<file path="src/rtl/spike_decoder.sv">
// Spike-count decoder: counts output-layer spikes on two neurons over a programmable
// window and reports the winning class through a valid/ready handshake.
module spike_decoder #(
    parameter int WIN_W = 8,
    parameter int CNT_W = 6
) (
    input  logic             clk,
    input  logic             rst,
    input  logic             start,
    input  logic [WIN_W-1:0] window_len,
    input  logic             neuron_7,
    input  logic             neuron_8,
    input  logic             result_ready,
    output logic             busy,
    output logic             result_valid,
    output logic [1:0]       class_out,
    output logic [CNT_W-1:0] count7,
    output logic [CNT_W-1:0] count8
);

    typedef enum logic [1:0] {
        IDLE  = 2'd0,
        COUNT = 2'd1,
        HOLD  = 2'd2
    } state_e;

    localparam logic [CNT_W-1:0] CNT_MAX  = {CNT_W{1'b1}};
    localparam logic [CNT_W-1:0] CNT_ZERO = {CNT_W{1'b0}};
    localparam logic [CNT_W-1:0] CNT_ONE  = {{(CNT_W-1){1'b0}}, 1'b1};
    localparam logic [WIN_W-1:0] WIN_ZERO = {WIN_W{1'b0}};
    localparam logic [WIN_W-1:0] WIN_ONE  = {{(WIN_W-1){1'b0}}, 1'b1};

    state_e           state_q;
    logic [WIN_W-1:0] win_len_q;
    logic [WIN_W-1:0] cyc_q;
    logic [CNT_W-1:0] count7_q;
    logic [CNT_W-1:0] count8_q;
    logic [1:0]       class_q;
    logic             busy_q;
    logic             valid_q;

    logic [CNT_W-1:0] count7_d;
    logic [CNT_W-1:0] count8_d;
    logic             last_cycle_s;

    // Decision on the saturated counts: 00 none, 01 A wins, 10 B wins, 11 tie
    function automatic logic [1:0] classify(input logic [CNT_W-1:0] a,
                                            input logic [CNT_W-1:0] b);
        if ((a == CNT_ZERO) && (b == CNT_ZERO)) begin
            return 2'b00;
        end else if (a > b) begin
            return 2'b01;
        end else if (b > a) begin
            return 2'b10;
        end else begin
            return 2'b11;
        end
    endfunction

    // Saturating next-count values and end-of-window detection
    always_comb begin
        count7_d     = count7_q;
        count8_d     = count8_q;
        last_cycle_s = (cyc_q == (win_len_q - WIN_ONE));
        if (neuron_7 && (count7_q != CNT_MAX)) begin
            count7_d = count7_q + CNT_ONE;
        end else begin
            count7_d = count7_q;
        end
        if (neuron_8 && (count8_q != CNT_MAX)) begin
            count8_d = count8_q + CNT_ONE;
        end else begin
            count8_d = count8_q;
        end
    end

    // Control FSM with registered status and result outputs
    always_ff @(posedge clk or posedge rst) begin
        if (rst) begin
            state_q   <= IDLE;
            win_len_q <= WIN_ZERO;
            cyc_q     <= WIN_ZERO;
            count7_q  <= CNT_ZERO;
            count8_q  <= CNT_ZERO;
            class_q   <= 2'b00;
            busy_q    <= 1'b0;
            valid_q   <= 1'b0;
        end else begin
            case (state_q)
                IDLE: begin
                    if (start) begin
                        count7_q <= CNT_ZERO;
                        count8_q <= CNT_ZERO;
                        cyc_q    <= WIN_ZERO;
                        busy_q   <= 1'b1;
                        if (window_len != WIN_ZERO) begin
                            win_len_q <= window_len;
                            state_q   <= COUNT;
                        end else begin
                            class_q <= 2'b00;
                            valid_q <= 1'b1;
                            state_q <= HOLD;
                        end
                    end
                end
                COUNT: begin
                    count7_q <= count7_d;
                    count8_q <= count8_d;
                    cyc_q    <= cyc_q + WIN_ONE;
                    if (last_cycle_s) begin
                        class_q <= classify(count7_d, count8_d);
                        valid_q <= 1'b1;
                        state_q <= HOLD;
                    end
                end
                HOLD: begin
                    // start is deliberately not looked at here, even on the handshake edge
                    if (result_ready) begin
                        busy_q  <= 1'b0;
                        valid_q <= 1'b0;
                        state_q <= IDLE;
                    end
                end
                default: begin
                    busy_q  <= 1'b0;
                    valid_q <= 1'b0;
                    state_q <= IDLE;
                end
            endcase
        end
    end

    assign busy         = busy_q;
    assign result_valid = valid_q;
    assign class_out    = class_q;
    assign count7       = count7_q;
    assign count8       = count8_q;

endmodule

</file>
<file path="config.mk">
export PLATFORM = asap7
export DESIGN_NAME = spike_decoder
export DESIGN_NICKNAME = d
export VERILOG_FILES = /design/src/rtl/spike_decoder.sv
export SDC_FILE = /design/constraint.sdc
export NUM_CORES = 1
export LEC_CHECK = 0
export ABC_CLOCK_PERIOD_IN_PS = 427
export BUFFER_PORTS_ARGS = -buffer_cell BUFx2_ASAP7_75t_R
export CORE_MARGIN = 1
export CORE_UTILIZATION = 52
export CORNER = BC
export DETAILED_ROUTE_END_ITERATION = 8
export HOLD_SLACK_MARGIN = 5.0
export PLACE_DENSITY = 0.77
export SLEW_MARGIN = 25
export SYNTH_ARGS = -nofsm -noshare
export SYNTH_HDL_FRONTEND = slang
export SYNTH_SLANG_ARGS = --single-unit
</file>
<file path="constraint.sdc">
# times in ps, capacitances in fF
create_clock -name clk -period 427 [get_ports clk]
set_input_delay 85.4 -clock clk [delete_from_list [all_inputs] [get_ports clk]]
set_output_delay 85.4 -clock clk [all_outputs]
set_load 1 [all_outputs]
</file>
<file path="asap7_excerpts/config.mk">
# Excerpt of asap7/config.mk
# The design's config.mk overrides what is set with ?=.
export DONT_USE_CELLS          = *x1p*_ASAP7* *xp*_ASAP7*
export DONT_USE_CELLS          += SDF* ICG*
export IO_PLACER_H             ?= M4
export IO_PLACER_V             ?= M5
export MIN_ROUTING_LAYER       ?= M2
export MIN_CLK_ROUTING_LAYER   ?= M4
export MAX_ROUTING_LAYER       ?= M7
</file>
<file path="asap7_excerpts/tech.lef">
# Excerpt of asap7/lef/asap7_tech_1x_201209.lef
LAYER M2
  TYPE ROUTING ;
  DIRECTION HORIZONTAL ;
  WIDTH 0.018 ;
  PITCH 0.045 0.036 ;
END M2
LAYER M3
  TYPE ROUTING ;
  DIRECTION VERTICAL ;
  PITCH 0.036 ;
  WIDTH 0.018 ;
END M3
LAYER M4
  TYPE ROUTING ;
  DIRECTION HORIZONTAL ;
  PITCH 0.048 ;
  WIDTH 0.024 ;
END M4
LAYER M5
  TYPE ROUTING ;
  DIRECTION VERTICAL ;
  PITCH 0.048 ;
  WIDTH 0.024 ;
END M5
LAYER M6
  TYPE ROUTING ;
  DIRECTION HORIZONTAL ;
  PITCH 0.064 ;
  WIDTH 0.032 ;
END M6
LAYER M7
  TYPE ROUTING ;
  DIRECTION VERTICAL ;
  PITCH 0.064 ;
  WIDTH 0.032 ;
  TYPE ROUTING ;
  DIRECTION VERTICAL ;
END M7
# Excerpt of asap7/lef/asap7sc7p5t_28_R_1x_220121a.lef
SITE asap7sc7p5t
  CLASS CORE ;
  SIZE 0.054 BY 0.270 ;
END asap7sc7p5t
</file>
<file path="asap7_excerpts/setRC.tcl">
# Excerpt of asap7/setRC.tcl
# Resistance in kohm and capacitance in fF, per um of wire. Final timing uses extracted values instead.
set_layer_rc -layer M2 -resistance 4.62311E-02 -capacitance 1.84542E-01
set_layer_rc -layer M3 -resistance 3.63251E-02 -capacitance 1.53955E-01
set_layer_rc -layer M4 -resistance 2.03083E-02 -capacitance 1.89434E-01
set_layer_rc -layer M5 -resistance 1.93005E-02 -capacitance 1.71593E-01
set_layer_rc -layer M6 -resistance 1.18619E-02 -capacitance 1.76146E-01
set_layer_rc -layer M7 -resistance 1.25311E-02 -capacitance 1.47030E-01
set_wire_rc -signal -resistance 3.23151E-02 -capacitance 1.73323E-01
set_wire_rc -clock -resistance 5.13971E-02 -capacitance 1.44549E-01
</file>
<file path="asap7_excerpts/cells.lib">
/* Excerpt of the cell library that the flow read, with its values unchanged. It holds, for a
   selection of cell families, the type with the most instances after synthesis (run 1). It also
   covers part of the worst setup path after layout (run 1). Some of that path's arcs have their
   delay table, in full. Of an arc's conditions, only those that set its delay on the path are kept.
   The other tables are samples, cut to their first index points. All files have the units and
   conditions of the first. Everything else is left out. */
/* asap7/lib/NLDM/asap7sc7p5t_AO_RVT_FF_nldm_211120.lib.gz */
library (asap7sc7p5t_AO_RVT_FF_nldm_211120) {
  delay_model : table_lookup;
  capacitive_load_unit (1,ff);
  leakage_power_unit : "1pW";
  time_unit : "1ps";
  voltage_unit : "1V";
  nom_temperature : 0;
  nom_voltage : 0.77;
  operating_conditions (PVT_0P77V_0C) {
    process : 1;
    temperature : 0;
    voltage : 0.77;
  }
  lu_table_template (delay_template_7x7_x1) {
    variable_1 : input_net_transition;
    variable_2 : total_output_net_capacitance;
  }
  cell (AO21x1_ASAP7_75t_R) {
    area : 0.08748;
    leakage_power () {
      value : 82.0151;
    }
    pin (Y) {
      direction : output;
      function : "(A1 * A2) + (B)";
    }
    pin (A1) {
      direction : input;
      capacitance : 0.620008;
      rise_capacitance : 0.620008;
      fall_capacitance : 0.611597;
    }
    pin (A2) {
      direction : input;
      capacitance : 0.634173;
      rise_capacitance : 0.634173;
      fall_capacitance : 0.634001;
    }
    pin (B) {
      direction : input;
      capacitance : 0.634463;
      rise_capacitance : 0.626818;
      fall_capacitance : 0.634463;
    }
  }
  cell (AO221x2_ASAP7_75t_R) {
    area : 0.16038;
    pin (Y) {
      direction : output;
      function : "(A1 * A2) + (B1 * B2) + (C)";
      timing () {
        related_pin : "B2";
        timing_sense : positive_unate;
        timing_type : combinational;
        when : "(A1 * !A2 * B1 * !C)";
        cell_rise (delay_template_7x7_x1) {
          index_1 ("5, 10, 20, 40, 80, 160, 320");
          index_2 ("1.44, 2.88, 5.76, 11.52, 23.04, 46.08, 92.16");
          values ( \
            "20.7179, 23.6642, 28.5271, 36.9306, 52.531, 82.9979, 143.684", \
            "21.6339, 24.5771, 29.4374, 37.846, 53.4455, 83.9147, 144.602", \
            "23.5078, 26.4467, 31.3134, 39.7129, 55.3128, 85.7859, 146.475", \
            "26.6513, 29.6361, 34.5526, 43.0314, 58.6435, 89.1426, 149.818", \
            "31.5371, 34.6034, 39.6187, 48.2012, 63.9562, 94.5687, 155.219", \
            "38.1727, 41.4542, 46.676, 55.3965, 71.2039, 101.786, 162.835", \
            "46.4974, 50.122, 55.7349, 64.7855, 80.8329, 111.485, 172.287" \
          );
        }
      }
    }
    pin (A1) {
      direction : input;
      capacitance : 0.523944;
      rise_capacitance : 0.516695;
      fall_capacitance : 0.523944;
    }
    pin (A2) {
      direction : input;
      capacitance : 0.489429;
      rise_capacitance : 0.487333;
      fall_capacitance : 0.489429;
    }
    pin (B1) {
      direction : input;
      capacitance : 0.570629;
      rise_capacitance : 0.570541;
      fall_capacitance : 0.570629;
    }
    pin (B2) {
      direction : input;
      capacitance : 0.537131;
      rise_capacitance : 0.537131;
      fall_capacitance : 0.532441;
    }
    pin (C) {
      direction : input;
      capacitance : 0.533998;
      rise_capacitance : 0.526702;
      fall_capacitance : 0.533998;
    }
  }
}
/* asap7/lib/NLDM/asap7sc7p5t_INVBUF_RVT_FF_nldm_220122.lib.gz */
library (asap7sc7p5t_INVBUF_RVT_FF_nldm_211120) {
  cell (INVx1_ASAP7_75t_R) {
    area : 0.04374;
    leakage_power () {
      value : 32.6162;
    }
    pin (Y) {
      direction : output;
      function : "!A";
    }
    pin (A) {
      direction : input;
      capacitance : 0.683716;
      rise_capacitance : 0.683678;
      fall_capacitance : 0.683716;
    }
  }
}
/* asap7/lib/NLDM/asap7sc7p5t_OA_RVT_FF_nldm_211120.lib.gz */
library (asap7sc7p5t_OA_RVT_FF_nldm_211120) {
  power_lut_template (power_template_7x7_x1) {
    variable_1 : input_transition_time;
    variable_2 : total_output_net_capacitance;
  }
  cell (OA21x2_ASAP7_75t_R) {
    area : 0.10206;
    leakage_power () {
      value : 118.393;
    }
    pin (Y) {
      direction : output;
      function : "(A1 * B) + (A2 * B)";
      internal_power () {
        related_pin : "B";
        when : "(!A1 * A2)";
        rise_power (power_template_7x7_x1) {
          index_1 ("5, 10, 20");
          index_2 ("1.44, 2.88");
          values ( \
            "0.2211, 0.231332", \
            "0.215092, 0.224645", \
            "0.210249, 0.217085" \
          );
        }
      }
    }
    pin (A1) {
      direction : input;
      capacitance : 0.618357;
      rise_capacitance : 0.61012;
      fall_capacitance : 0.618357;
    }
    pin (A2) {
      direction : input;
      capacitance : 0.64849;
      rise_capacitance : 0.64849;
      fall_capacitance : 0.648421;
    }
    pin (B) {
      direction : input;
      capacitance : 0.636321;
      rise_capacitance : 0.636321;
      fall_capacitance : 0.629252;
    }
  }
}
/* asap7/lib/NLDM/asap7sc7p5t_SIMPLE_RVT_FF_nldm_211120.lib.gz */
library (asap7sc7p5t_SIMPLE_RVT_FF_nldm_250407) {
  lu_table_template (delay_template_7x7) {
    variable_1 : input_net_transition;
    variable_2 : total_output_net_capacitance;
  }
  cell (AND5x1_ASAP7_75t_R) {
    area : 0.11664;
    pin (Y) {
      direction : output;
      function : "(A * B * C * D * E)";
      timing () {
        related_pin : "E";
        timing_sense : positive_unate;
        timing_type : combinational;
        cell_rise (delay_template_7x7) {
          index_1 ("5, 10, 20, 40, 80, 160, 320");
          index_2 ("5.76, 11.52, 23.04, 46.08, 92.16, 184.32, 368.64");
          values ( \
            "43.2578, 59.1709, 89.6439, 150.047, 270.696, 511.982, 994.54", \
            "43.8972, 59.8088, 90.289, 150.695, 271.353, 512.637, 995.199", \
            "44.9093, 60.8201, 91.3055, 151.713, 272.375, 513.65, 996.222", \
            "46.409, 62.3741, 92.8587, 153.265, 273.958, 515.273, 997.767", \
            "48.3382, 64.4848, 95.0437, 155.468, 276.129, 517.412, 999.794", \
            "50.8556, 67.048, 97.7565, 158.387, 279.02, 520.261, 1002.79", \
            "53.7411, 70.4502, 101.435, 162.136, 283.054, 524.286, 1006.66" \
          );
        }
      }
    }
    pin (A) {
      direction : input;
      capacitance : 0.565781;
      rise_capacitance : 0.563914;
      fall_capacitance : 0.565781;
    }
    pin (B) {
      direction : input;
      capacitance : 0.521039;
      rise_capacitance : 0.521039;
      fall_capacitance : 0.510908;
    }
    pin (C) {
      direction : input;
      capacitance : 0.519626;
      rise_capacitance : 0.519626;
      fall_capacitance : 0.508592;
    }
    pin (D) {
      direction : input;
      capacitance : 0.519304;
      rise_capacitance : 0.519304;
      fall_capacitance : 0.507665;
    }
    pin (E) {
      direction : input;
      capacitance : 0.560405;
      rise_capacitance : 0.560405;
      fall_capacitance : 0.547897;
    }
  }
}
/* asap7/lib/NLDM/asap7sc7p5t_SEQ_RVT_FF_nldm_220123.lib */
library (asap7sc7p5t_SEQ_RVT_FF_nldm_220123) {
  lu_table_template (delay_template_7x7) {
    variable_1 : input_net_transition;
    variable_2 : total_output_net_capacitance;
  }
  power_lut_template (passive_power_template_7x1) {
    variable_1 : input_transition_time;
  }
  cell (DFFASRHQNx1_ASAP7_75t_R) {
    area : 0.37908;
    leakage_power () {
      value : 190.671;
    }
    pin (QN) {
      direction : output;
      function : "IQN";
      timing () {
        related_pin : "CLK";
        timing_sense : non_unate;
        timing_type : rising_edge;
        cell_rise (delay_template_7x7) {
          index_1 ("5, 10, 20, 40, 80, 160, 320");
          index_2 ("0.72, 1.44, 2.88, 5.76, 11.52, 23.04, 46.08");
          values ( \
            "36.9439, 40.4758, 46.3054, 55.9834, 72.4464, 103.23, 163.707", \
            "38.459, 42.001, 47.8334, 57.5094, 74.0094, 104.727, 165.441", \
            "41.1668, 44.7092, 50.5411, 60.2201, 76.7139, 107.432, 168.159", \
            "45.1073, 48.6359, 54.4694, 64.1477, 80.6348, 111.372, 172.001", \
            "50.24, 53.786, 59.6159, 69.2883, 85.7843, 116.456, 177.253", \
            "56.9003, 60.432, 66.263, 75.9417, 92.3965, 123.158, 183.723", \
            "64.9872, 68.507, 74.3301, 83.9773, 100.474, 131.281, 191.669" \
          );
        }
      }
    }
    pin (CLK) {
      direction : input;
      capacitance : 0.503152;
      rise_capacitance : 0.503152;
      fall_capacitance : 0.502958;
      internal_power () {
        when : "(!D * !RESETN * !SETN * !QN)";
        rise_power (passive_power_template_7x1) {
          index_1 ("5, 10, 20");
          values ( \
            "0.3345, 0.32966, 0.324972" \
          );
        }
      }
    }
    pin (D) {
      direction : input;
      capacitance : 0.623429;
      rise_capacitance : 0.623429;
      fall_capacitance : 0.620511;
    }
    pin (RESETN) {
      direction : input;
      capacitance : 0.802909;
      rise_capacitance : 0.802909;
      fall_capacitance : 0.800303;
    }
    pin (SETN) {
      direction : input;
      capacitance : 1.16446;
      rise_capacitance : 1.16211;
      fall_capacitance : 1.16446;
    }
    ff (IQN,IQNN) {
      clear : "!SETN";
      clocked_on : "CLK";
      next_state : "!D";
      preset : "!RESETN";
    }
  }
}
</file>
* Cells and area after synthesis (run 1), for the excerpt's cell types
** Cells by type
- DFFASRHQNx1 :: number 34, area of all instances 12.889 um^2
- INVx1 :: number 24, area of all instances 1.050 um^2
- AO21x1 :: number 19, area of all instances 1.662 um^2
- OA21x2 :: number 18, area of all instances 1.837 um^2
- AND5x1 :: number 7, area of all instances 0.816 um^2
- AO221x2 :: number 1, area of all instances 0.160 um^2
- other types (34) :: number 176, area of all instances 20.179 um^2
- all cells :: number 279, area of all instances 38.593 um^2

* Worst setup path after layout (run 1), arc by arc
Extracted parasitics: loads include the wires, and delays are computed at the effective capacitance, not at the whole load.
** Start of the path
- Path kind :: register -> register
- Launch clock arrival :: 36.8 ps
** Arcs
- DFFASRHQNx1 :: timing arc CLK->QN, transitions rise->rise, input wire delay 0.0 ps, input transition 22.9 ps, output load 10.79 fF, cell delay 74.3 ps
- OR2x2 :: timing arc A->Y, transitions rise->rise, input wire delay 2.3 ps, input transition 76.2 ps, output load 1.32 fF, cell delay 28.0 ps
- AND5x1 :: timing arc E->Y, transitions rise->rise, input wire delay 0.1 ps, input transition 9.4 ps, output load 3.10 fF, cell delay 36.3 ps
- OA211x2 :: timing arc A1->Y, transitions rise->rise, input wire delay 0.4 ps, input transition 26.0 ps, output load 1.06 fF, cell delay 24.1 ps
- AO31x2 :: timing arc B->Y, transitions rise->rise, input wire delay 0.1 ps, input transition 9.1 ps, output load 3.15 fF, cell delay 21.6 ps
- MAJx2 :: timing arc C->Y, transitions rise->rise, input wire delay 0.2 ps, input transition 14.8 ps, output load 0.63 fF, cell delay 17.7 ps
- AO221x1 :: timing arc A2->Y, transitions rise->rise, input wire delay 0.0 ps, input transition 7.1 ps, output load 2.25 fF, cell delay 25.1 ps
- AO221x2 :: timing arc B2->Y, transitions rise->rise, input wire delay 0.3 ps, input transition 19.4 ps, output load 0.67 fF, cell delay 21.8 ps
** At the end point
- Arrival :: 289.0 ps
- Data required time :: 452.9 ps
- Slack :: 164.0 ps

==> results of run 1 <==
## state kept, by name, summed over array words and instances (netlist names)
name and count:
busy 1, count8 6, class_out 2, state_q 2, win_len_q 8, cyc_q 8
count7 6, result_valid 1
## Yosys cell counts, drive strengths merged
cell	number
OA22	1
OR5	3
INV	29
OR2	8
AO22	1
DFFASRHQN	34
AO31	5
AO21	19
OAI22	5
NOR3	2
AND2	13
BUF	18
AOI211	3
MAJ	2
AO32	10
AO221	4
OA31	2
OA21	18
AND3	5
NAND2	18
AND5	7
OAI21	9
OR4	11
NOR2	16
OA211	3
AO211	2
XNOR2	9
XOR2	4
OR3	8
AOI21	5
AOI221	2
TIEHI	1
AND4	2
## report_power, final
part | internal [uW] | switching (uW) | total (uW)
clock network | 45.0 | 41.9 | 86.9
logic | 289 | 235 | 524
registers | 199 | 106 | 306
## worst reg2reg max path, stage by stage (launching register included)
cell	delay (ps)
DFFASRHQNx1	74
OR2x2	30
AND5x1	36
OA211x2	24
AO31x2	22
MAJx2	18
AO221x1	25
AO221x2	22
## routing by layer
metal,share of wire (%),GRT usage [%],vias to the layer above,wire length [um]
M7,0,0,-,0
M1,-,-,1072,-
M6,0,0,0,0
M2,39,19.7,1554,284
M5,2.6,1.93,0,19
M4,9.4,2.00,18,69
M3,49,16.2,160,359
## final timing paths
check                              from           end  slack, ps  cells after the start
setup / recovery              count7[5]  class_out[1]        164                      7
hold / removal             class_out[0]  class_out[0]         40                      1
setup reg to reg              count7[5]  class_out[1]        164                      7
hold reg to reg            class_out[0]  class_out[0]         40                      1
max in group asynchronous           rst  result_valid        295                      2
min in group asynchronous           rst     count7[0]        101                      2
## cell type report
type / instances / area (um2)
tie cells: 34 / 1.49
multi-input cells: 197 / 22.4
inverters: 29 / 1.37
repair buffers: 29 / 2.11
fillers: 396 / 29.0
well taps: 62 / 1.81
flip-flops and latches: 34 / 12.9
clock buffers: 8 / 0.846
## logic make-up (layout without fill, tap and decap cells)
group           after synthesis  in the layout  synth area share [%]
flops                        34             34                  33.4
other cells                   1             34                 0.113
xor+xnor                     13             13                  5.40
compound gates               89             89                  29.2
fa+ha+maj                     2              2                 0.680
simple gates                 93             93                  22.8
buf+inv                      47             66                  8.46
## per-stage QoR
stage	instances	power (uW)
finish	393	917
global route	393	950
CTS	393	918
detailed placement	385	832
global placement	385	825
floorplan	312	784
==> impl_metrics.csv, run 1 <==
group,metric,value,unit
run_status,status,"finished, final reports clean",
logic_synthesis,netlist_instances,279,
worst_setup_path,worstSetupEndpointType,"flop",
power,power_density,21400,mW/mm2
timing,final.setup_skew,3.27,ps
timing,final_max_slew_viol_count,0,
logic_synthesis,synth_largest_area_cell,"DFFASRHQNx1",
timing,fmax,3800,MHz
layout,final_cell_mix,"BUFx2, DFFASRHQNx1, TIEHIx1, INVx1, AO21x1",
worst_setup_path,required,453,ps
worst_setup_path,crit_arrival,289,ps
timing,rsz0062_at_grt,"no",
worst_setup_path,startpoint_type,"flop",
timing,finalSetupTns,0,ps
worst_setup_path,path_delay_family,"compound AO/OA/AOI/OAI gates",
route,drtAntennaViolNets,0,
timing,whs,39.7,ps
layout,post-route-util,59.7,%
die,die_h,10.6,um
global_routing,overflow,0,
global_routing,grt_pass1_vias,2528,
logic_synthesis,synthTopCellsByArea,"DFFASRHQNx1, OA21x2, AO21x1",
worst_setup_path,slowest_stage,"DFFASRHQNx1",
logic_synthesis,ys_seq_area_share,33.4,%
placement,portBuffers,29,
layout,fin_nets,344,
placement,place_hpwl,536,um
die,io_pins,30,
worst_setup_path,crit_buf_inv,0,
die,die_area,113,um2
layout,drive_gt1_share,33.8,%
global_routing,grt_max_degree,35,
layout,final_common_cell,"BUFx2",
cts,cts_buffers,5,
route,drc,0,
route,post_drt_wl_per_cell,1.86,um
logic_synthesis,syn_area_per_cell,0.138,um2
worst_setup_path,worst_path_largest_cell_delay,74,ps
worst_setup_path,critPathMaxFanout,12,
die,placementRows,31,
logic_synthesis,synth_top_area_share,33.4,%
global_routing,grtUsageTotal,8.17,%
timing,hold_viol_final,0,
global_routing,grt_pass1_wl,1200,um
layout,area_growth,11.2,%
route,vias,2804,
layout,final_area,42.9,um2
cts,cts_max_level,2,
timing,setup_viol,0,
cts,clkSinkCount,34,
worst_hold_path,hold_class,"reg2reg",
cts,postCtsHoldBufs,0,
cts,clock_path_buffers,2,
timing,fin_crit,263,ps
die,core,71.9,um2
cts,clk_transition_reported_paths,24,ps
layout,diodes,0,
route,drt-initial-drc-count,115,
power,leakagePower,0.0211,uW
cts,cts_setup_buffers,0,
placement,preCtsSetupSlack,145,ps
logic_synthesis,syn-cell-area,38.6,um2
timing,worst_slack,164,ps
route,wirelength,731,um
cts,root_buffer,"BUFx2",
logic_synthesis,ys_types,40,
power,irDropWorstVdd,3.93,mV
cts,cts_resized,0,
timing,tightestPinTransition,217,ps
die,die_x,10.6,um
logic_synthesis,ys_ff_latch,34,
placement,place_area,42.1,um2
route,drt_pass1_iterations,3,
worst_setup_path,path_class,"reg2reg",
die,initial_core_util,53.7,%
logic_synthesis,ys.warnings.count,1,
cts,tritoncts,"built",
route,viasPerCell,7.13,
flow_run,max_cap_violations,0,
worst_setup_path,path_cells,"OR2x2 -> AND5x1 -> OA211x2 -> AO31x2 -> MAJx2 -> AO221x1 -> AO221x2",
cts,clk_latency,38,ps
placement,gp_congestion,0.549,
timing,timing.final.crit_share,61.6,%
timing,relSlewSlack,32.1,%
No activity file was read; power rests on OpenSTA's default activity.
==> run 2: changes to the inputs <==
--- a/config.mk
+++ b/config.mk
@@ -5,7 +5,8 @@
 export SDC_FILE = /design/constraint.sdc
 export NUM_CORES = 1
 export LEC_CHECK = 0
-export ABC_CLOCK_PERIOD_IN_PS = 427
+export ABC_AREA = 1
+export ABC_CLOCK_PERIOD_IN_PS = 273
 export BUFFER_PORTS_ARGS = -buffer_cell BUFx2_ASAP7_75t_R
 export CORE_MARGIN = 1
 export CORE_UTILIZATION = 52
==> constraint.sdc (replaced) <==
# times in ps, capacitances in fF
create_clock -name clk -period 273 [get_ports clk]
set_input_delay 54.6 -clock clk [delete_from_list [all_inputs] [get_ports clk]]
set_output_delay 54.6 -clock clk [all_outputs]
set_load 1 [all_outputs]
==> run 2 against run 1 <==
Against the previous run:
- synthesized cell count grew 13%
- routed wire length shrank 3.7%
- highest routed layer unchanged
- non-clock buffer count grew 3
- via count grew 0.96%
- design area grew 6.7%
- sequential share of layout area shrank 1.9 points
- critical path type unchanged
- global-route usage is essentially flat
- die area grew 2.9%
- setup slack lost 130 ps
- combinational power grew 16%
==> impl_metrics.csv, run 2 <==
group,metric,value,unit
logic_synthesis,synth_top_area_share,32.3,%
worst_setup_path,required,299,ps
worst_setup_path,crit_buf_inv,2,
worst_setup_path,worstSetupEndpointType,"flop",
timing,fin_crit,238,ps
route,wirelength,704,um
layout,drive_gt1_share,22.8,%
logic_synthesis,ys_ff_latch,34,
die,io_pins,30,
worst_setup_path,startpoint_type,"flop",
worst_setup_path,path_class,"reg2reg",
timing,hold_viol_final,0,
power,switching_share,49.9,%
layout,area_growth,14.6,%
global_routing,overflow,0,
logic_synthesis,ys_types,25,
logic_synthesis,ys_seq_area_share,32.3,%
global_routing,grt_util_m3,16.5,%
timing,worst_slack,35.1,ps
cts,clock_path_buffers,2,
placement,gp_congestion,0.537,
logic_synthesis,ys.warnings.count,1,
timing,final_max_slew_viol_count,0,
run_status,status,"finished, final reports clean",
power,leakagePower,0.0252,uW
route,dr_wl_m4,69,um
cts,postCtsHoldBufs,0,
route,drt_pass1_iterations,3,
placement,place_hpwl,561,um
global_routing,grtUsageTotal,8.13,%
die,core,75.1,um2
power,intPower,483,uW
cts,tritoncts,"built",
cts,cts_setup_buffers,0,
worst_setup_path,path_cells,"NAND2x2 -> NOR3x2 -> AOI21x1 -> NOR2x1 -> OAI21x1 -> INVx1 -> NOR3x1 -> OAI21x1 -> INVx2 -> NAND2x1 -> NAND2x1",
timing,fmax,4200,MHz
die,die_area,116,um2
layout,diodes,0,
placement,portBuffers,29,
logic_synthesis,async_flop_share,100,%
power,p_clk_share,10.5,%
die,initial_core_util,53.2,%
layout,largestRegisters,"cyc_q (8), win_len_q (8)",
cts,root_buffer,"BUFx2",
die,placementRows,32,
route,vias,2831,
power,power_density,21000,mW/mm2
timing,rsz0062_at_grt,"no",
global_routing,grt_pass1_vias,2664,
global_routing,grtUsagem2,19.2,%
route,drc,0,
logic_synthesis,syn_area_per_cell,0.127,um2
worst_hold_path,hold_class,"in2reg",
global_routing,grt.m4_usage,1.72,%
die,die_x,10.8,um
timing,relSlewSlack,70.6,%
logic_synthesis,ys.flop_type,"DFFASRHQNx1",
cts,cts_buffers,5,
cts,clkSinkCount,34,
worst_setup_path,slowest_stage,"DFFASRHQNx1",
die,die_h,10.8,um
route,drt-initial-drc-count,76,
cts,cts_resized,0,
layout,final_area,45.8,um2
power,finalPower,963,uW
logic_synthesis,netlist_instances,315,
cts,clk_transition_reported_paths,24,ps
cts,clk_latency,38,ps
logic_synthesis,synth_common_cells,"INVx1, NAND2x1, DFFASRHQNx1",
layout,final_common_cell,"INVx1",
logic_synthesis,syn-cell-area,40.0,um2
route,drtAntennaViolNets,0,
timing,finalSetupTns,0,ps
worst_setup_path,worst_path_largest_cell_delay,62,ps
route,viasPerCell,6.35,
timing,final.setup_skew,3.29,ps
timing,tightestPinTransition,94.2,ps
placement,preCtsSetupSlack,32.5,ps
flow_run,max_cap_violations,0,
route,m2Wirelength,260,um
logic_synthesis,synthMostInstantiatedCell,"INVx1",
worst_setup_path,critPathMaxFanout,6,
layout,final_cell_mix,"INVx1, NAND2x1, BUFx2, DFFASRHQNx1, TIEHIx1",
timing,timing.final.crit_share,87.1,%
route,m3_length,352,um
placement,place_area,45.2,um2
power,pwr-share-comb,62.9,%
power,power_switching,480,uW
logic_synthesis,synthTopCellsByArea,"DFFASRHQNx1, OAI21x1, NAND2x1",
cts,cts_max_level,2,
logic_synthesis,synth_largest_area_cell,"DFFASRHQNx1",
power,irDropWorstVdd,5.51,mV
timing,setup_viol,0,
power,power_frac_seq,26.5,%
worst_setup_path,crit_arrival,264,ps
layout,fin_nets,395,
route,post_drt_wl_per_cell,1.58,um
global_routing,grt_max_degree,35,
worst_setup_path,path_delay_family,"simple AND/OR/NAND/NOR gates",
global_routing,top_usage_layer,"M2",
global_routing,grt_pass1_wl,1200,um
## run 2: cell types whose count changed after synthesis, sizes merged, moves of 8 or more
cell,change
AOI21,+8
BUF,-12
INV,+30
NAND2,+20
NAND3,+12
NOR2,+23
OA21,-13
OAI21,+19
OR3,-8
OR4,-8
## run 2: area by class of cell
class | instances | area [um2]
multi-input combinational | 215 | 23.9
tap | 64 | 1.87
fill | 414 | 29.3
tie | 34 | 1.49
inverter | 59 | 2.73
sequential | 34 | 12.9
clock inverter | 1 | 0.0729
timing repair buffer | 32 | 2.38
clock buffer | 7 | 0.510
## run 2: per-stage QoR
step / hold WS (ps) / cells / utilization [%]
2_1_floorplan: 43.7 / 348 / -
3_3_place_gp: 44.8 / 438 / 60.2
3_5_place_dp: 45.3 / 438 / 60.2
4_1_cts: 28.4 / 446 / 61.0
5_1_grt: 27.6 / 446 / 61.0
6_report: 29.4 / 446 / 61.0
## run 2: logic make-up (layout without fill, tap and decap cells)
kind of cell	Yosys count	in the layout	synth area share (%)
compound gates	82	82	22.4
xor+xnor	12	12	4.82
other cells	1	34	0.109
flops	34	34	32.3
buf+inv	65	99	7.92
simple gates	121	121	32.5
## run 2: path summary, 6_finish.rpt
kind,depth (start not counted),start,to,slack [ps]
max,11,win_len_q[1],result_valid,35
min,2,window_len[5],win_len_q[5],29
max reg2reg,11,win_len_q[1],result_valid,35
min reg2reg,3,result_valid,result_valid,45
max in group asynchronous,3,rst,count8[5],207
min in group asynchronous,3,rst,count7[3],35
## run 2: metal layers
| metal | share of wire [%] | up-vias |
|---|---|---|
| M3 | 50 | 138 |
| M7 | 0 | - |
| M1 | - | 1123 |
| M6 | 0 | 0 |
| M4 | 9.8 | 30 |
| M5 | 3.0 | 0 |
| M2 | 37 | 1540 |
## run 2: power by group through the flow
stage          Sequential, uW  Combinational, uW  Clock, uW
2_1_floorplan             257                525          0
3_3_place_gp              260                602          0
3_5_place_dp              261                608          0
4_1_cts                   256                609        102
5_1_grt                   259                635        108
6_report                  256                606        101
==> run 3: changes to the inputs <==
--- a/config.mk
+++ b/config.mk
@@ -7,7 +7,7 @@
 export LEC_CHECK = 0
 export ABC_AREA = 1
 export ABC_CLOCK_PERIOD_IN_PS = 273
-export BUFFER_PORTS_ARGS = -buffer_cell BUFx2_ASAP7_75t_R
+export BUFFER_PORTS_ARGS = -buffer_cell BUFx4_ASAP7_75t_R
 export CORE_MARGIN = 1
 export CORE_UTILIZATION = 52
 export CORNER = BC
==> run 3 against run 2 <==
Against the previous run:
- utilization up 1.1 points
- clock power decreased by 7%
- clock skew is 0.31 ps higher
- combinational power up 4.8%
- die area is the same
- fmax down 0.78%
- via count rose by 1.5%
- critical path depth did not move
- design area increased by 1.9%
- global-route usage about the same
==> impl_metrics.csv, run 3 (same netlist as run 2, synthesis figures left out) <==
group,metric,value,unit
cts,cts_max_level,2,
cts,tritoncts,"built",
cts,cts_resized,0,
placement,place_area,46.1,um2
worst_setup_path,path_class,"reg2reg",
die,core,75.1,um2
worst_hold_path,hold_class,"in2reg",
die,die_area,116,um2
layout,drive_gt1_share,22.8,%
worst_setup_path,r2r_start,"win_len_q[1]",
timing,hold_viol_final,0,
die,io_pins,30,
power,intPower,506,uW
timing,final_max_slew_viol_count,0,
worst_setup_path,r2r-end,"result_valid",
route,drt_pass1_iterations,2,
power,power_density,21100,mW/mm2
timing,fin_crit,240,ps
cts,clkSinkCount,34,
global_routing,grtUsageTotal,8.11,%
route,drtAntennaViolNets,0,
route,vias,2874,
worst_setup_path,reg2reg_slack,33,ps
flow_run,max_cap_violations,0,
timing,timing.final.crit_share,87.8,%
worst_setup_path,cp.depth,11,
power,irDropWorstVdd,6.03,mV
route,post_drt_wl_per_cell,1.57,um
route,m2Wirelength,273,um
timing,rsz0062_at_grt,"no",
worst_setup_path,critPathCapture,"result_valid",
power,pwr-share-comb,64.5,%
layout,largestRegisters,"cyc_q (8), win_len_q (8)",
cts,cts_setup_buffers,0,
route,drc,0,
worst_setup_path,slowest_stage,"DFFASRHQNx1",
layout,fin_nets,396,
global_routing,grt_max_degree,35,
route,drt-initial-drc-count,34,
worst_setup_path,required,297,ps
die,die_h,10.8,um
worst_setup_path,worstSetupEndpointType,"flop",
cts,clk_latency,38,ps
placement,place_hpwl,559,um
worst_setup_path,r2r_cells,11,
cts,postCtsHoldBufs,0,
worst_setup_path,critPathMaxFanout,6,
power,power_switching,478,uW
route,m3_length,334,um
power,p_clk_share,9.5,%
global_routing,grt_pass1_wl,1200,um
layout,area_growth,16.7,%
worst_setup_path,path_cells,"NAND2x2 -> NOR3x2 -> AOI21x1 -> NOR2x1 -> OAI21x1 -> INVx1 -> NOR3x1 -> OAI21x1 -> INVx2 -> NAND2x1 -> NAND2x1",
global_routing,grt_pass1_vias,2742,
worst_setup_path,setup.worst_path.start,"win_len_q[1]",
worst_setup_path,startpoint_type,"flop",
worst_setup_path,worst_path_largest_cell_delay,63,ps
placement,gp_congestion,0.550,
placement,portBuffers,29,
power,leakagePower,0.0263,uW
route,wirelength,701,um
layout,final_cell_mix,"INVx1, NAND2x1, DFFASRHQNx1, TIEHIx1, NOR2x1",
die,placementRows,32,
worst_setup_path,crit_arrival,264,ps
route,dr_wl_m4,64,um
worst_setup_path,path_delay_family,"simple AND/OR/NAND/NOR gates",
timing,setup_viol,0,
timing,relSlewSlack,74.8,%
power,power_frac_seq,26.0,%
die,die_x,10.8,um
timing,fmax,4170,MHz
power,switching_share,48.6,%
cts,cts_buffers,5,
layout,fill_cells,411,
route,viasPerCell,6.44,
global_routing,overflow,0,
die,initial_core_util,53.2,%
cts,clock_path_buffers,2,
timing,whs,34.6,ps
timing,final.setup_skew,3.60,ps
layout,diodes,0,
timing,finalSetupTns,0,ps
run_status,status,"finished, final reports clean",
cts,root_buffer,"BUFx2",
worst_setup_path,crit_buf_inv,2,
layout,final_area,46.7,um2
timing,tightestPinTransition,80.5,ps
layout,final_common_cell,"INVx1",
cts,clk_transition_reported_paths,23,ps
## run 3: changes by cell type in the layout (fill, tap and decap cells not counted), sizes merged
cell,delta
BUF,+1
INV,-1
## run 3: layer usage
metal / GRT usage [%] / share of wire [%] / vias up
M7: 0 / 0 / -
M6: 0 / 0 / 0
M5: 2.65 / 4.0 / 0
M4: 1.94 / 9.1 / 27
M3: 15.7 / 48 / 152
M2: 19.4 / 39 / 1571
M1: - / - / 1124
## run 3: how the worst min path moves through the flow
| stage | cells past startpoint | from | to |
|---|---|---|---|
| after detailed placement | 3 | result_valid | result_valid |
| after global placement | 3 | result_valid | result_valid |
| after floorplan | 1 | count7[1] | count7[1] |
| final | 2 | window_len[1] | win_len_q[1] |
| after CTS | 2 | window_len[1] | win_len_q[1] |
| after global routing | 2 | window_len[1] | win_len_q[1] |
## run 3: layout make-up
class / instances / area (um2) / area share (%)
Timing Repair Buffer: 33 / 3.31 / 7.09
Tie cell: 34 / 1.49 / 3.19
Tap cell: 64 / 1.87 / 4.00
Clock buffer: 7 / 0.510 / 1.09
Multi-Input combinational cell: 215 / 23.9 / 51.2
Sequential cell: 34 / 12.9 / 27.6
Inverter: 59 / 2.73 / 5.84
## run 3: power groups by stage
stage	Sequential (uW)	Combinational, uW	Clock, uW
after global placement	261	629	0
after CTS	256	636	95.6
after global routing	259	664	101
after floorplan	257	525	0
final	256	635	93.9
after detailed placement	261	634	0
## run 3: stage by stage
| stage | std cells | util [%] | power, uW | worst slack, ps |
|---|---|---|---|---|
| 2_1_floorplan | 348 | - | 782 | 53.3 |
| 3_3_place_gp | 439 | 61.4 | 889 | 35.4 |
| 3_5_place_dp | 439 | 61.4 | 895 | 31.0 |
| 4_1_cts | 446 | 62.1 | 988 | 32.9 |
| 5_1_grt | 446 | 62.1 | 1020 | 24.2 |
| 6_report | 446 | 62.1 | 984 | 33.2 |
